This run uses the ASAP7 PDK with modified .lib files. The gates' delay, capacitance and power values were changed, so the results differ from those of the original ASAP7. The other PDK files (.lef, .gds, wire RC) are unchanged.

File: config.mk
export PLATFORM = asap7
export DESIGN_NAME = traffic_phase_scheduler
export DESIGN_NICKNAME = d
export VERILOG_FILES = /design/src/rtl/traffic_phase_scheduler.sv
export SDC_FILE = /design/constraint.sdc
export NUM_CORES = 1
export LEC_CHECK = 0
export BUFFER_PORTS_ARGS = -buffer_cell BUFx2_ASAP7_75t_R
export CORE_UTILIZATION = 60
export CORNER = WC
export CTS_BUF_LIST = BUFx16f_ASAP7_75t_R
export DETAILED_ROUTE_END_ITERATION = 8
export HOLD_SLACK_MARGIN = 3.0
export PLACE_DENSITY = 0.85
export SETUP_SLACK_MARGIN = 40.0
export SLEW_MARGIN = 10
export SYNTH_ARGS = -nofsm -noshare
export SYNTH_HDL_FRONTEND = slang
export SYNTH_SLANG_ARGS = --single-unit
export WC_NLDM_LIB_FILES = /design/modified/asap7sc7p5t_AO_RVT_SS_nldm_211120.lib /design/modified/asap7sc7p5t_INVBUF_RVT_SS_nldm_220122.lib /design/modified/asap7sc7p5t_OA_RVT_SS_nldm_211120.lib /design/modified/asap7sc7p5t_SIMPLE_RVT_SS_nldm_211120.lib /design/modified/asap7sc7p5t_SEQ_RVT_SS_nldm_220123.lib
File: constraint.sdc
# times in ps, capacitances in fF
create_clock -name clk -period 815 [get_ports clk]
set_clock_uncertainty 15 [all_clocks]
set_input_delay 40.75 -clock clk [delete_from_list [all_inputs] [get_ports clk]]
set_output_delay 40.75 -clock clk [all_outputs]
set_load 3 [all_outputs]
File: src/rtl/traffic_phase_scheduler.sv
// Demand-driven phase scheduler for a two-road intersection with a pedestrian crossing.
// Optional build macro EMERGENCY_PREEMPT_EN adds the 'emerg' preemption input.
module traffic_phase_scheduler #(
  parameter int GREEN_MIN = 4,
  parameter int GREEN_MAX = 10,
  parameter int YELLOW_T  = 2,
  parameter int ALLRED_T  = 1,
  parameter int WALK_T    = 5,
  parameter int CNT_W     = 4
) (
  input  logic       clk,
  input  logic       reset,
`ifdef EMERGENCY_PREEMPT_EN
  input  logic       emerg,
`endif
  input  logic       car_a,
  input  logic       car_b,
  input  logic       ped_req,
  output logic [2:0] light_A,
  output logic [2:0] light_B,
  output logic       walk,
  output logic       ped_ack,
  output logic [2:0] phase
);

  localparam logic [2:0] ST_ALL_RED  = 3'd0;
  localparam logic [2:0] ST_A_GREEN  = 3'd1;
  localparam logic [2:0] ST_A_YELLOW = 3'd2;
  localparam logic [2:0] ST_B_GREEN  = 3'd3;
  localparam logic [2:0] ST_B_YELLOW = 3'd4;
  localparam logic [2:0] ST_PED_WALK = 3'd5;

  localparam logic [1:0] SRV_A   = 2'd0;
  localparam logic [1:0] SRV_B   = 2'd1;
  localparam logic [1:0] SRV_PED = 2'd2;

  localparam logic [2:0] LAMP_RED    = 3'b100;
  localparam logic [2:0] LAMP_YELLOW = 3'b010;
  localparam logic [2:0] LAMP_GREEN  = 3'b001;

  localparam logic [CNT_W-1:0] GMIN_LAST   = CNT_W'(GREEN_MIN - 1);
  localparam logic [CNT_W-1:0] GMAX_LAST   = CNT_W'(GREEN_MAX - 1);
  localparam logic [CNT_W-1:0] YELLOW_LAST = CNT_W'(YELLOW_T - 1);
  localparam logic [CNT_W-1:0] ALLRED_LAST = CNT_W'(ALLRED_T - 1);
  localparam logic [CNT_W-1:0] WALK_LAST   = CNT_W'(WALK_T - 1);
  localparam logic [CNT_W-1:0] TIMER_SAT   = '1;

  logic [2:0]       state;
  logic [2:0]       state_next;
  logic [CNT_W-1:0] timer;
  logic             timer_clear;
  logic             ped_pend;
  logic [1:0]       last_served;
  logic [2:0]       grant_state;
  logic [1:0]       grant_srv;
  logic             emerg_on;
  logic             ped_entry;

`ifdef EMERGENCY_PREEMPT_EN
  assign emerg_on = emerg;
`else
  assign emerg_on = 1'b0;
`endif

  // Round-robin pick starting after the last served phase; rest on A when idle.
  always_comb begin
    grant_state = ST_A_GREEN;
    grant_srv   = SRV_A;
    case (last_served)
      SRV_A: begin
        if (car_b) begin
          grant_state = ST_B_GREEN;  grant_srv = SRV_B;
        end else if (ped_pend) begin
          grant_state = ST_PED_WALK; grant_srv = SRV_PED;
        end
      end
      SRV_B: begin
        if (ped_pend) begin
          grant_state = ST_PED_WALK; grant_srv = SRV_PED;
        end else if (car_a) begin
          grant_state = ST_A_GREEN;  grant_srv = SRV_A;
        end else if (car_b) begin
          grant_state = ST_B_GREEN;  grant_srv = SRV_B;
        end
      end
      default: begin
        if (car_a) begin
          grant_state = ST_A_GREEN;  grant_srv = SRV_A;
        end else if (car_b) begin
          grant_state = ST_B_GREEN;  grant_srv = SRV_B;
        end else if (ped_pend) begin
          grant_state = ST_PED_WALK; grant_srv = SRV_PED;
        end
      end
    endcase
  end

  always_comb begin
    state_next = state;
    case (state)
      ST_ALL_RED:
        if (!emerg_on && timer >= ALLRED_LAST) state_next = grant_state;
      ST_A_GREEN:
        if (emerg_on || ((car_b || ped_pend) && timer >= GMIN_LAST &&
                         (!car_a || timer >= GMAX_LAST)))
          state_next = ST_A_YELLOW;
      ST_B_GREEN:
        if (emerg_on || ((car_a || ped_pend) && timer >= GMIN_LAST &&
                         (!car_b || timer >= GMAX_LAST)))
          state_next = ST_B_YELLOW;
      ST_A_YELLOW, ST_B_YELLOW:
        if (timer >= YELLOW_LAST) state_next = ST_ALL_RED;
      ST_PED_WALK:
        if (emerg_on || timer >= WALK_LAST) state_next = ST_ALL_RED;
      default:
        state_next = ST_ALL_RED;
    endcase
  end

  // Holding in ALL_RED under preemption pins the timer so clearance restarts afterwards.
  assign timer_clear = (state_next != state) || (state == ST_ALL_RED && emerg_on);
  assign ped_entry   = (state_next == ST_PED_WALK) && (state != ST_PED_WALK);

  always_ff @(posedge clk or negedge reset) begin
    if (!reset) begin
      state       <= ST_ALL_RED;
      timer       <= '0;
      ped_pend    <= 1'b0;
      last_served <= SRV_PED;
    end else begin
      state <= state_next;
      if (timer_clear)
        timer <= '0;
      else if (timer != TIMER_SAT)
        timer <= timer + 1'b1;
      if (ped_entry)
        ped_pend <= 1'b0;
      else if (ped_req)
        ped_pend <= 1'b1;
      if (state == ST_ALL_RED && state_next != ST_ALL_RED)
        last_served <= grant_srv;
    end
  end

  always_comb begin
    light_A = LAMP_RED;
    light_B = LAMP_RED;
    case (state)
      ST_A_GREEN:  light_A = LAMP_GREEN;
      ST_A_YELLOW: light_A = LAMP_YELLOW;
      ST_B_GREEN:  light_B = LAMP_GREEN;
      ST_B_YELLOW: light_B = LAMP_YELLOW;
      default: ;
    endcase
  end

  assign walk    = (state == ST_PED_WALK);
  assign ped_ack = (state == ST_PED_WALK) && (timer == '0);
  assign phase   = state;

endmodule
File: asap7_excerpts/config.mk
# Excerpt of asap7/config.mk
# A value set with ?= is a default, which the design's own settings replace.
export DONT_USE_CELLS          = *x1p*_ASAP7* *xp*_ASAP7*
export DONT_USE_CELLS          += SDF* ICG*
export MIN_ROUTING_LAYER       ?= M2
export MIN_CLK_ROUTING_LAYER   ?= M4
export MAX_ROUTING_LAYER       ?= M7
File: asap7_excerpts/tech.lef
# Excerpt of asap7/lef/asap7_tech_1x_201209.lef
LAYER M1
  TYPE ROUTING ;
  DIRECTION VERTICAL ;
  PITCH 0.036 ;
  WIDTH 0.018 ;
END M1
LAYER M2
  TYPE ROUTING ;
  DIRECTION HORIZONTAL ;
  WIDTH 0.018 ;
  PITCH 0.045 0.036 ;
END M2
LAYER M3
  TYPE ROUTING ;
  DIRECTION VERTICAL ;
  PITCH 0.036 ;
  WIDTH 0.018 ;
END M3
LAYER M4
  TYPE ROUTING ;
  DIRECTION HORIZONTAL ;
  PITCH 0.048 ;
  WIDTH 0.024 ;
END M4
LAYER M5
  TYPE ROUTING ;
  DIRECTION VERTICAL ;
  PITCH 0.048 ;
  WIDTH 0.024 ;
END M5
LAYER M6
  TYPE ROUTING ;
  DIRECTION HORIZONTAL ;
  PITCH 0.064 ;
  WIDTH 0.032 ;
END M6
LAYER M7
  TYPE ROUTING ;
  DIRECTION VERTICAL ;
  PITCH 0.064 ;
  WIDTH 0.032 ;
  TYPE ROUTING ;
  DIRECTION VERTICAL ;
END M7
# Excerpt of asap7/lef/asap7sc7p5t_28_R_1x_220121a.lef
SITE asap7sc7p5t
  CLASS CORE ;
  SIZE 0.054 BY 0.270 ;
END asap7sc7p5t
File: asap7_excerpts/setRC.tcl
# Excerpt of asap7/setRC.tcl
# kohm/um and fF/um, for estimates until the routed wires are extracted.
set_layer_rc -layer M2 -resistance 4.62311E-02 -capacitance 1.84542E-01
set_layer_rc -layer M3 -resistance 3.63251E-02 -capacitance 1.53955E-01
set_layer_rc -layer M4 -resistance 2.03083E-02 -capacitance 1.89434E-01
set_layer_rc -layer M5 -resistance 1.93005E-02 -capacitance 1.71593E-01
set_layer_rc -layer M6 -resistance 1.18619E-02 -capacitance 1.76146E-01
set_layer_rc -layer M7 -resistance 1.25311E-02 -capacitance 1.47030E-01
set_wire_rc -signal -resistance 3.23151E-02 -capacitance 1.73323E-01
set_wire_rc -clock -resistance 5.13971E-02 -capacitance 1.44549E-01
File: asap7_excerpts/modified/cells.lib
/* modified .lib (not the original values) */
/* Excerpt of the modified library that the flow read. Cells: for some kinds of gate, the type with
   the most instances after synthesis of the first run. Some cells of the worst setup path after
   synthesis of the first run are included. Some of that path's arcs have their delay table, with
   only the index points near the path's slews and loads. The other tables are samples, cut to their
   first index points. All files have the units and conditions of the first. Other cells, attributes
   and tables are omitted. */
/* /design/modified/asap7sc7p5t_AO_RVT_SS_nldm_211120.lib (modified) */
library (asap7sc7p5t_AO_RVT_SS_nldm_211120) {
  delay_model : table_lookup;
  capacitive_load_unit (1,ff);
  leakage_power_unit : "1pW";
  time_unit : "1ps";
  voltage_unit : "1V";
  input_threshold_pct_fall : 50;
  input_threshold_pct_rise : 50;
  nom_voltage : 0.63;
  output_threshold_pct_fall : 50;
  output_threshold_pct_rise : 50;
  slew_lower_threshold_pct_fall : 10;
  slew_lower_threshold_pct_rise : 10;
  slew_upper_threshold_pct_fall : 90;
  slew_upper_threshold_pct_rise : 90;
  lu_table_template (delay_template_7x7_x1) {
    variable_1 : input_net_transition;
    variable_2 : total_output_net_capacitance;
  }
  power_lut_template (power_template_7x7_x1) {
    variable_1 : input_transition_time;
    variable_2 : total_output_net_capacitance;
  }
  cell (AO21x1_ASAP7_75t_R) {
    area : 0.08748;
    leakage_power () {
      value : 1053.08;
    }
    pin (Y) {
      direction : output;
      function : "(A1 * A2) + (B)";
      timing () {
        related_pin : "A2";
        timing_sense : positive_unate;
        timing_type : combinational;
        cell_rise (delay_template_7x7_x1) {
          index_1 ("10, 20");
          index_2 ("1.44, 2.88");
          values ( \
            "15.8953, 20.8009", \
            "17.5604, 22.475" \
          );
        }
      }
      internal_power () {
        related_pin : "B";
        when : "(!A1 * !A2)";
        rise_power (power_template_7x7_x1) {
          index_1 ("5, 10, 20");
          index_2 ("0.72, 1.44");
          values ( \
            "0.0850444, 0.0878343", \
            "0.082581, 0.0854788", \
            "0.0780516, 0.0806156" \
          );
        }
      }
    }
    pin (A1) {
      direction : input;
      capacitance : 0.473346;
    }
    pin (A2) {
      direction : input;
      capacitance : 0.485992;
    }
    pin (B) {
      direction : input;
      capacitance : 0.48681;
    }
  }
}
/* /design/modified/asap7sc7p5t_INVBUF_RVT_SS_nldm_220122.lib (modified) */
library (asap7sc7p5t_INVBUF_RVT_SS_nldm_211120) {
  lu_table_template (delay_template_7x7_x1) {
    variable_1 : input_net_transition;
    variable_2 : total_output_net_capacitance;
  }
  power_lut_template (power_template_7x7_x1) {
    variable_1 : input_transition_time;
    variable_2 : total_output_net_capacitance;
  }
  cell (BUFx6f_ASAP7_75t_R) {
    area : 0.1458;
    leakage_power () {
      value : 4922.21;
    }
    pin (Y) {
      direction : output;
      function : "A";
      timing () {
        related_pin : "A";
        timing_sense : positive_unate;
        timing_type : combinational;
        cell_rise (delay_template_7x7_x1) {
          index_1 ("5, 10, 20, 40");
          index_2 ("2.88, 5.76, 11.52");
          values ( \
            "17.6588, 20.9163, 26.6959", \
            "19.2944, 22.6074, 28.3388", \
            "22.4377, 25.668, 31.3987", \
            "28.1042, 31.314, 37.1272" \
          );
        }
      }
      internal_power () {
        related_pin : "A";
        rise_power (power_template_7x7_x1) {
          index_1 ("5, 10");
          index_2 ("2.88, 5.76");
          values ( \
            "0.409143, 0.426556", \
            "0.404352, 0.421412" \
          );
        }
      }
    }
    pin (A) {
      direction : input;
      capacitance : 0.850622;
    }
  }
  cell (INVx1_ASAP7_75t_R) {
    area : 0.04374;
    leakage_power () {
      value : 304.078;
    }
    pin (Y) {
      direction : output;
      function : "!A";
    }
    pin (A) {
      direction : input;
      capacitance : 0.584554;
    }
  }
  cell (INVx2_ASAP7_75t_R) {
    area : 0.05832;
    pin (Y) {
      direction : output;
      function : "!A";
      timing () {
        related_pin : "A";
        timing_sense : negative_unate;
        timing_type : combinational;
        cell_rise (delay_template_7x7_x1) {
          index_1 ("40, 80");
          index_2 ("1.44, 2.88, 5.76");
          values ( \
            "14.5189, 19.7926, 27.485", \
            "19.1803, 26.4866, 37.3184" \
          );
        }
      }
    }
    pin (A) {
      direction : input;
      capacitance : 1.12045;
    }
  }
}
/* /design/modified/asap7sc7p5t_OA_RVT_SS_nldm_211120.lib (modified) */
library (asap7sc7p5t_OA_RVT_SS_nldm_211120) {
  lu_table_template (delay_template_7x7_x1) {
    variable_1 : input_net_transition;
    variable_2 : total_output_net_capacitance;
  }
  cell (OA21x2_ASAP7_75t_R) {
    area : 0.10206;
    leakage_power () {
      value : 1447.49;
    }
    pin (Y) {
      direction : output;
      function : "(A1 * B) + (A2 * B)";
    }
    pin (A1) {
      direction : input;
      capacitance : 0.441184;
    }
    pin (A2) {
      direction : input;
      capacitance : 0.466915;
    }
    pin (B) {
      direction : input;
      capacitance : 0.457183;
    }
  }
  cell (OA31x2_ASAP7_75t_R) {
    area : 0.2187;
    pin (Y) {
      direction : output;
      function : "(A1 * B1) + (A2 * B1) + (A3 * B1)";
      timing () {
        related_pin : "A3";
        timing_sense : positive_unate;
        timing_type : combinational;
        cell_rise (delay_template_7x7_x1) {
          index_1 ("10, 20");
          index_2 ("1.44, 2.88");
          values ( \
            "30.6014, 35.5801", \
            "32.9626, 37.9279" \
          );
        }
      }
    }
    pin (A1) {
      direction : input;
      capacitance : 0.706189;
    }
    pin (A2) {
      direction : input;
      capacitance : 0.709852;
    }
    pin (A3) {
      direction : input;
      capacitance : 0.863517;
    }
    pin (B1) {
      direction : input;
      capacitance : 0.400896;
    }
  }
}
/* /design/modified/asap7sc7p5t_SIMPLE_RVT_SS_nldm_211120.lib (modified) */
library (asap7sc7p5t_SIMPLE_RVT_SS_nldm_211120) {
  lu_table_template (delay_template_7x7_x1) {
    variable_1 : input_net_transition;
    variable_2 : total_output_net_capacitance;
  }
  cell (AND3x1_ASAP7_75t_R) {
    area : 0.08748;
    leakage_power () {
      value : 980.07;
    }
    pin (Y) {
      direction : output;
      function : "(A * B * C)";
    }
    pin (A) {
      direction : input;
      capacitance : 0.422474;
    }
    pin (B) {
      direction : input;
      capacitance : 0.393572;
    }
    pin (C) {
      direction : input;
      capacitance : 0.392964;
    }
  }
  cell (AND5x1_ASAP7_75t_R) {
    area : 0.11664;
    pin (Y) {
      direction : output;
      function : "(A * B * C * D * E)";
      timing () {
        related_pin : "B";
        timing_sense : positive_unate;
        timing_type : combinational;
        cell_rise (delay_template_7x7_x1) {
          index_1 ("10, 20, 40");
          index_2 ("5.76, 11.52");
          values ( \
            "66.1499, 94.4737", \
            "67.8115, 96.1687", \
            "71.2985, 99.6285" \
          );
        }
      }
    }
    pin (A) {
      direction : input;
      capacitance : 0.370388;
    }
    pin (B) {
      direction : input;
      capacitance : 0.333476;
    }
    pin (C) {
      direction : input;
      capacitance : 0.332457;
    }
    pin (D) {
      direction : input;
      capacitance : 0.332235;
    }
    pin (E) {
      direction : input;
      capacitance : 0.36151;
    }
  }
  cell (NAND2x1_ASAP7_75t_R) {
    area : 0.08748;
    leakage_power () {
      value : 754.726;
    }
    pin (Y) {
      direction : output;
      function : "(!A) + (!B)";
      timing () {
        related_pin : "A";
        timing_sense : negative_unate;
        timing_type : combinational;
        cell_rise (delay_template_7x7_x1) {
          index_1 ("5, 10, 20");
          index_2 ("0.72, 1.44, 2.88");
          values ( \
            "13.8885, 18.2924, 26.9145", \
            "15.414, 19.8557, 28.5137", \
            "18.6964, 23.1111, 31.7693" \
          );
        }
      }
    }
    pin (A) {
      direction : input;
      capacitance : 0.656678;
    }
    pin (B) {
      direction : input;
      capacitance : 0.656355;
    }
  }
  cell (NOR2x1_ASAP7_75t_R) {
    area : 0.08748;
    leakage_power () {
      value : 770.942;
    }
    pin (Y) {
      direction : output;
      function : "(!A * !B)";
      timing () {
        related_pin : "A";
        timing_sense : negative_unate;
        timing_type : combinational;
        cell_rise (delay_template_7x7_x1) {
          index_1 ("5, 10, 20");
          index_2 ("0.72, 1.44, 2.88");
          values ( \
            "12.4108, 16.5494, 24.7362", \
            "13.8634, 18.0326, 26.2531", \
            "16.378, 20.5784, 28.8489" \
          );
        }
      }
    }
    pin (A) {
      direction : input;
      capacitance : 0.930803;
    }
    pin (B) {
      direction : input;
      capacitance : 0.946097;
    }
  }
  cell (OR2x2_ASAP7_75t_R) {
    area : 0.08748;
    pin (Y) {
      direction : output;
      function : "(A) + (B)";
      timing () {
        related_pin : "B";
        timing_sense : positive_unate;
        timing_type : combinational;
        cell_rise (delay_template_7x7_x1) {
          index_1 ("20, 40");
          index_2 ("1.44, 2.88");
          values ( \
            "21.935, 25.7254", \
            "26.866, 30.6425" \
          );
        }
      }
    }
    pin (A) {
      direction : input;
      capacitance : 0.41627;
    }
    pin (B) {
      direction : input;
      capacitance : 0.428402;
    }
  }
  cell (OR3x1_ASAP7_75t_R) {
    area : 0.08748;
    leakage_power () {
      value : 853.235;
    }
    pin (Y) {
      direction : output;
      function : "(A) + (B) + (C)";
    }
    pin (A) {
      direction : input;
      capacitance : 0.483278;
    }
    pin (B) {
      direction : input;
      capacitance : 0.449595;
    }
    pin (C) {
      direction : input;
      capacitance : 0.450053;
    }
  }
  cell (TIEHIx1_ASAP7_75t_R) {
    area : 0.04374;
    leakage_power () {
      value : 0.519119;
    }
    pin (H) {
      direction : output;
      function : "1";
    }
  }
}
/* /design/modified/asap7sc7p5t_SEQ_RVT_SS_nldm_220123.lib (modified) */
library (asap7sc7p5t_SEQ_RVT_SS_nldm_220123) {
  lu_table_template (delay_template_7x7) {
    variable_1 : input_net_transition;
    variable_2 : total_output_net_capacitance;
  }
  power_lut_template (passive_power_template_7x1) {
    variable_1 : input_transition_time;
  }
  cell (DFFASRHQNx1_ASAP7_75t_R) {
    area : 0.37908;
    leakage_power () {
      value : 1801.98;
    }
    pin (QN) {
      direction : output;
      function : "IQN";
      timing () {
        related_pin : "CLK";
        timing_sense : non_unate;
        timing_type : rising_edge;
        cell_fall (delay_template_7x7) {
          index_1 ("5, 10");
          index_2 ("2.88, 5.76");
          values ( \
            "88.3099, 105.777", \
            "89.8875, 107.343" \
          );
        }
      }
    }
    pin (CLK) {
      direction : input;
      capacitance : 0.455681;
      internal_power () {
        when : "(!D * !RESETN * !SETN * !QN)";
        rise_power (passive_power_template_7x1) {
          index_1 ("5, 10, 20");
          values ( \
            "0.35661, 0.353969, 0.349786" \
          );
        }
      }
    }
    pin (D) {
      direction : input;
      capacitance : 0.554202;
    }
    pin (RESETN) {
      direction : input;
      capacitance : 0.739226;
    }
    pin (SETN) {
      direction : input;
      capacitance : 1.07773;
    }
    ff (IQN,IQNN) {
      clear : "!SETN";
      clocked_on : "CLK";
      next_state : "!D";
      preset : "!RESETN";
    }
  }
}
Results with the modified .lib:
# The excerpt's cells in the synthesized netlist of the first run
# synth_cell_usage
cell	count	total_area_um2
DFFASRHQNx1	10	3.791
AO21x1	8	0.700
BUFx6f	7	1.021
AND3x1	7	0.612
INVx1	7	0.306
NAND2x1	6	0.525
NOR2x1	6	0.525
OR3x1	6	0.525
OA21x2	5	0.510
OR2x2	2	0.175
INVx2	2	0.117
OA31x2	1	0.219
AND5x1	1	0.117
TIEHIx1	1	0.044
other types (13)	27	3.135
all cells	96	12.320

# Worst setup path after synthesis of the first run, arc by arc
# Ideal clock, no wire load.
# synth_launch
path_type	register -> register
launch_clock_arrival_ps	0.0
# synth_path_arcs
cell	pins	edges	in_slew_ps	output_load_fF	arc_delay_ps	t_out_ps
DFFASRHQNx1	CLK to QN	rise to fall	0.0	3.00	87.5	87.5
INVx2	A to Y	fall to rise	52.1	4.50	26.7	114.1
AND5x1	B to Y	rise to rise	33.2	2.21	52.6	166.8
OR2x2	B to Y	rise to rise	34.4	1.31	25.1	191.9
OA31x2	A3 to Y	rise to rise	12.0	0.49	27.8	219.7
AO21x1	A2 to Y	rise to rise	12.1	1.70	17.1	236.8
AND4x1	A to Y	rise to rise	15.6	0.85	32.0	268.9
BUFx6f	A to Y	rise to rise	18.7	0.55	19.4	288.3
# synth_path_end
t_arrival_ps	288.3
required_ps	772.7
setup_slack_ps	484.5

Results with the modified .lib:
==> flow_summary.toml, run 1 <==
[run_status]
status = "finished clean"

[power]
leakage_nw = 99.1
p_per_area_nw_per_um2 = 8270
ir_drop_v = 0.00275

[yosys]
syn_inst = 96
yosysWarnings = 1
synth_top_area_share_pct = 30.8
synth.most_common_cell = "DFFASRHQNx1"
async_reset_ff_share_pct = 100
synth_top_area_cell = "DFFASRHQNx1"
synth.area.top_cells = "DFFASRHQNx1 31%, BUFx6f 8.3%, AO21x1 5.7%"
synth_area_per_cell_sq_um = 0.128
ys_seq_area_share_pct = 30.8
synth_cell_types = 27
synth.cell_area_sq_um = 12.3
ys_seq_elements = 10
netlist_top_cells_count = "10 x DFFASRHQNx1, 8 x AO21x1, 7 x AND3x1, 7 x BUFx6f, 7 x INVx1"
synth_ff_type = "DFFASRHQNx1"

[finish]
fin_nets = 116
antennaDiodeCount = 0
area_growth_pct = 11.6
drive_gt1_share_pct = 34.5

[setup_path]
path_cells = "AND3x1, NAND2x1, AO21x1, NAND2x1, OR3x1, AND4x1"
cp.required_ps = 812
cp_top_family = "simple AND/OR/NAND/NOR gates"
cpPeakStageDelay_ps = 111
crit_slowest_cell = "DFFASRHQNx1"
path_max_fanout = 9
crit_type = "reg2reg"
crit_path_end_kind = "register"
start_kind = "register"
arrival_ps = 337
crit_buf_inv = 0
crit_path_frequent_cell = "NAND2x1"

[route]
wl_m3_um = 112
drt_iter0_markers = 29
drtAntennaViolNets = 0
drt-pass1-iter-count = 2
finalWirelength_um = 219
wl_m2_um = 72
wl_m4_um = 27
vias = 867
vias_per_cell = 6.11
drc_errors = 0
drt-wirelength-per-cell_um = 1.54
top_layer = "M5"

[die]
die_area_sq_um = 42.7
die_y_um = 6.53
start_util_pct = 63.6
ios = 16
die_x_um = 6.53
fp.coreArea_sq_um = 19.4
num_rows = 16

[timing]
fin_ws_ps = 475
finalCritPeriodShare_pct = 41.7
min_period_ps = 340
maxSlewViolCount = 0
fmax_mhz = 2940
setup_viol = 0
hold_violations = 0
worst_slew_pin_slew_ps = 107
setup_tns_ps = 0
rsz0062_at_grt = "no"
relSlewSlack_pct = 66.6

[clocking]
insertion_delay_ps = 40
tritoncts = "built"
path_clk_slew_ps = 10
htree_levels = 1
cts-root-buf = "BUFx16f"
cts_setup_buffers = 0
cts_max_path_buffers = 2
cts.sinks = 10
cts-buffers-inserted = 3

[global_routing]
grt_pass1_vias = 814
grt_pass1_wl_um = 367
grt.total_usage_pct = 7.05
grt_overflow = 0
grt_start_max_net_pins = 11

[hold_path]
worstHoldPathType = "in2async"

[placement]
place_hpwl_um = 162
place_congestion = 0.493
place_ws_ps = 484
port_buffers = 15

[flow_run]
maxCapViolCount = 0
-- state kept, by name, summed over array words and instances (netlist names) --
register,cells
phase,3
timer,4
last_served,2
ped_pend,1
-- metal layers --
layer / vias to the layer above / GRT usage, %
M6: 0 / 0
M4: 9 / 2.90
M7: - / 0
M1: 337 / -
M5: 0 / 3.07
M3: 63 / 14.7
M2: 458 / 13.7
-- cell type report --
type,count,area [sq um]
Clock buffer,3,0.962
Clock inverter,1,0.0583
Fill cell,121,5.61
Inverter,10,0.510
Multi-Input combinational cell,60,5.89
Sequential cell,10,3.79
Tap cell,32,0.933
Tie cell,10,0.437
Timing Repair Buffer,16,1.17
-- power breakdown --
group | total (mW) | switching, mW | leakage [nW] | internal [mW]
Clock | 0.0264 | 0.00535 | 18.8 | 0.0210
Sequential | 0.0326 | 0.00592 | 9.87 | 0.0266
Combinational | 0.0547 | 0.0233 | 70.5 | 0.0313
-- through the flow --
stage               hold WS, ps  utilization, %  std cells  total power [mW]  area (sq um)
floorplan                 -10.7               -        105            0.0894          12.7
global placement           33.2            65.4        137            0.0858          12.7
CTS                        10.7            71.0        142             0.113          13.7
detailed placement         33.8            65.4        137            0.0866          12.7
global route               12.3            71.0        142             0.117          13.7
finish                     10.2            71.0        142             0.114          13.7
-- logic make-up (layout without fill, tap and decap cells) --
logic type,Yosys count,in the layout,share of synthesized area (%)
buffers and inverters,25,30,21.1
flip-flops,10,10,30.8
AND/OR/NAND/NOR,39,39,29.3
other,1,10,0.355
AO/OA/AOI/OAI,21,21,18.5
-- cell usage in the layout, fill, tap and decap left out, types with 5 or more instances in the layout --
cell type / n
OR3x1: 6
OA21x2: 5
NOR2x1: 6
DFFASRHQNx1: 10
TIEHIx1: 10
AO21x1: 8
INVx1: 7
AND3x1: 7
NAND2x1: 6
BUFx2: 16
-- worst register-to-register path, stage by stage (launching register included) --
cell and delay [ps]:
DFFASRHQNx1 111, AND3x1 58, NAND2x1 17, AO21x1 21
NAND2x1 25, OR3x1 29, AND4x1 37
-- what timing repair did --
action / in CTS / in global routing
hold buffers: 1 / 0
hold endpoints to repair: 10 / 0
gates resized for setup: 0 / 0
-- worst paths after layout --
check	cells after the start	endpoint	startpoint	slack [ps]
max	6	timer[0]	phase[1]	475
min	2	ped_pend	reset	10
max reg2reg	6	timer[0]	phase[1]	475
min reg2reg	1	last_served[0]	last_served[0]	59
max in group asynchronous	2	last_served[1]	reset	738
min in group clk	2	ped_pend	ped_req	16
Note: power is estimated with default switching activity, not from simulation.
==> run 2, diff against run 1 <==
- CORE_UTILIZATION: 60 -> 50
- PLACE_DENSITY: 0.85 -> 0.76
- clock period: 815 -> 290 ps (I/O delays scaled with it)
Results with the modified .lib:
==> flow_summary.toml, run 2 (synthesized netlist as in run 1, its figures left out) <==
[finish]
multi_input_area_sq_um = 6.82
nFillCells = 83
final_common_cell = "BUFx6f"
stdcell_area_sq_um = 19.4
final_cell_mix = "33 x BUFx6f, 10 x DFFASRHQNx1, 10 x TIEHIx1"
largest_reg_flops = 4
regMostFlops = "timer"
seqCellArea_sq_um = 3.79
drive_gt1_share_pct = 54.0
area_growth_pct = 57.8
antennaDiodeCount = 0
fin_nets = 145

[die]
die_area_sq_um = 48.5
die_y_um = 6.96
die_x_um = 6.96
fp.coreArea_sq_um = 23.9
ios = 16
num_rows = 18
start_util_pct = 51.6

[setup_path]
rr_endpoint = "timer[1]"
path_depth = 7
crit_slowest_cell = "DFFASRHQNx1"
arrival_ps = 311
r2r_cells = 7
cp.required_ps = 287
crit_type = "reg2reg"
path_max_fanout = 8
crit_end = "timer[1]"
startpoint = "timer[1]"
path_cells = "BUFx6f, AND4x2, AO221x1, OA21x2, OA31x2, AO21x1, AND4x1"
start_kind = "register"
crit_buf_inv = 1
r2r-start = "timer[1]"
cpPeakStageDelay_ps = 73
crit_path_end_kind = "register"
cp_top_family = "compound AO/OA/AOI/OAI gates"
r2r_setup_slack_ps = -23

[global_routing]
grt.total_usage_pct = 7.10
grt_start_max_net_pins = 11
grt_overflow = 0
grt_pass1_vias = 973
grt_pass1_wl_um = 439

[route]
drc_errors = 0
drtAntennaViolNets = 0
vias = 1016
drt_iter0_markers = 9
drt-wirelength-per-cell_um = 1.95
vias_per_cell = 5.81
drt-pass1-iter-count = 3
finalWirelength_um = 342

[power]
seq_power_share_pct = 20.3
leakage_nw = 233
ir_drop_v = 0.0120
p_comb_share_pct = 62.0
power.share.switching_pct = 28.3
p_int_mw = 0.303
finalPower_mw = 0.424
p_per_area_nw_per_um2 = 21800
p_clk_share_pct = 17.7
p_switching_mw = 0.120

[run_status]
status = "finished, violations left"
violations = "negative setup slack"

[clocking]
cts.sinks = 10
cts-buffers-inserted = 3
insertion_delay_ps = 40
cts-root-buf = "BUFx16f"
htree_levels = 1
tritoncts = "built"
cts_max_path_buffers = 2
path_clk_slew_ps = 10

[timing]
fin_ws_ps = -23.4
setup_viol = 7
hold_violations = 0
min_period_ps = 313
setup_tns_ps = -101
rsz0062_at_grt = "yes"
maxSlewViolCount = 0
fmax_mhz = 3190
timing.hold.ws_ps = 7.31
relSlewSlack_pct = 76.8
worst_slew_pin_slew_ps = 74.3
finalCritPeriodShare_pct = 108

[placement]
place_ws_ps = -16.9
place_congestion = 0.482
port_buffers = 15
place_area_sq_um = 15.3
place_hpwl_um = 184

[hold_path]
worstHoldPathType = "in2async"

[flow_run]
maxCapViolCount = 0
==> run 2: changes by cell type in the layout (fill, tap and decap cells not counted), moves of 3 or more <==
cell	previous run	this run
AND3x1	7	2
AND3x4	0	5
BUFx2	16	8
BUFx3	0	3
BUFx6f	0	33
==> run 2: cell type report <==
type	count	share of cell area [%]
tie	10	2.25
clock inverter	1	0.300
clock buffer	3	4.95
multi-input combinational	60	35.1
sequential	10	19.5
tap	36	5.40
timing repair buffer	45	29.7
inverter	10	2.78
==> run 2: how the worst min path moves through the flow <==
stage | startpoint | to | cells after the start
2_1_floorplan | reset | last_served[1] | 0
3_3_place_gp | reset | timer[2] | 1
3_5_place_dp | reset | timer[3] | 1
4_1_cts | reset | phase[0] | 3
5_1_grt | reset | phase[1] | 3
6_report | reset | phase[1] | 3
==> run 2: tightest hold or removal path, delay by kind of cell <==
family | cells | cell delay (ps)
buffers and inverters | 3 | 79
==> run 2: power groups by stage <==
stage | sequential (mW) | clock (mW) | combinational, mW
2_1_floorplan | 0.0841 | 0 | 0.169
3_3_place_gp | 0.0873 | 0 | 0.195
3_5_place_dp | 0.0878 | 0 | 0.197
4_1_cts | 0.0878 | 0.0747 | 0.222
5_1_grt | 0.0870 | 0.0768 | 0.270
6_report | 0.0859 | 0.0752 | 0.263
==> run 2: layer usage <==
layer  global-route usage, %  wire [um]  vias to the layer above
M7                         0          0                        -
M6                         0          0                        0
M5                      2.26          9                        0
M4                      2.13         32                       13
M3                      15.4        188                       73
M2                      14.7        112                      535
M1                         -          -                      395
==> run 2: timing repair <==
| item | 4_1_cts | 5_1_grt |
|---|---|---|
| gates resized for setup | 21 | 12 |
| setup buffers | 4 | 6 |
| pin swaps | 9 | 13 |
| endpoints found under the hold margin | 11 | 0 |
| endpoints found under the setup margin | 16 | 19 |
| hold buffers | 3 | 0 |
==> run 2: metrics by stage <==
step	util, %	std cells
finish	81.4	175
global route	81.4	175
CTS	74.7	169
detailed placement	63.9	158
global placement	63.9	158
floorplan	-	105
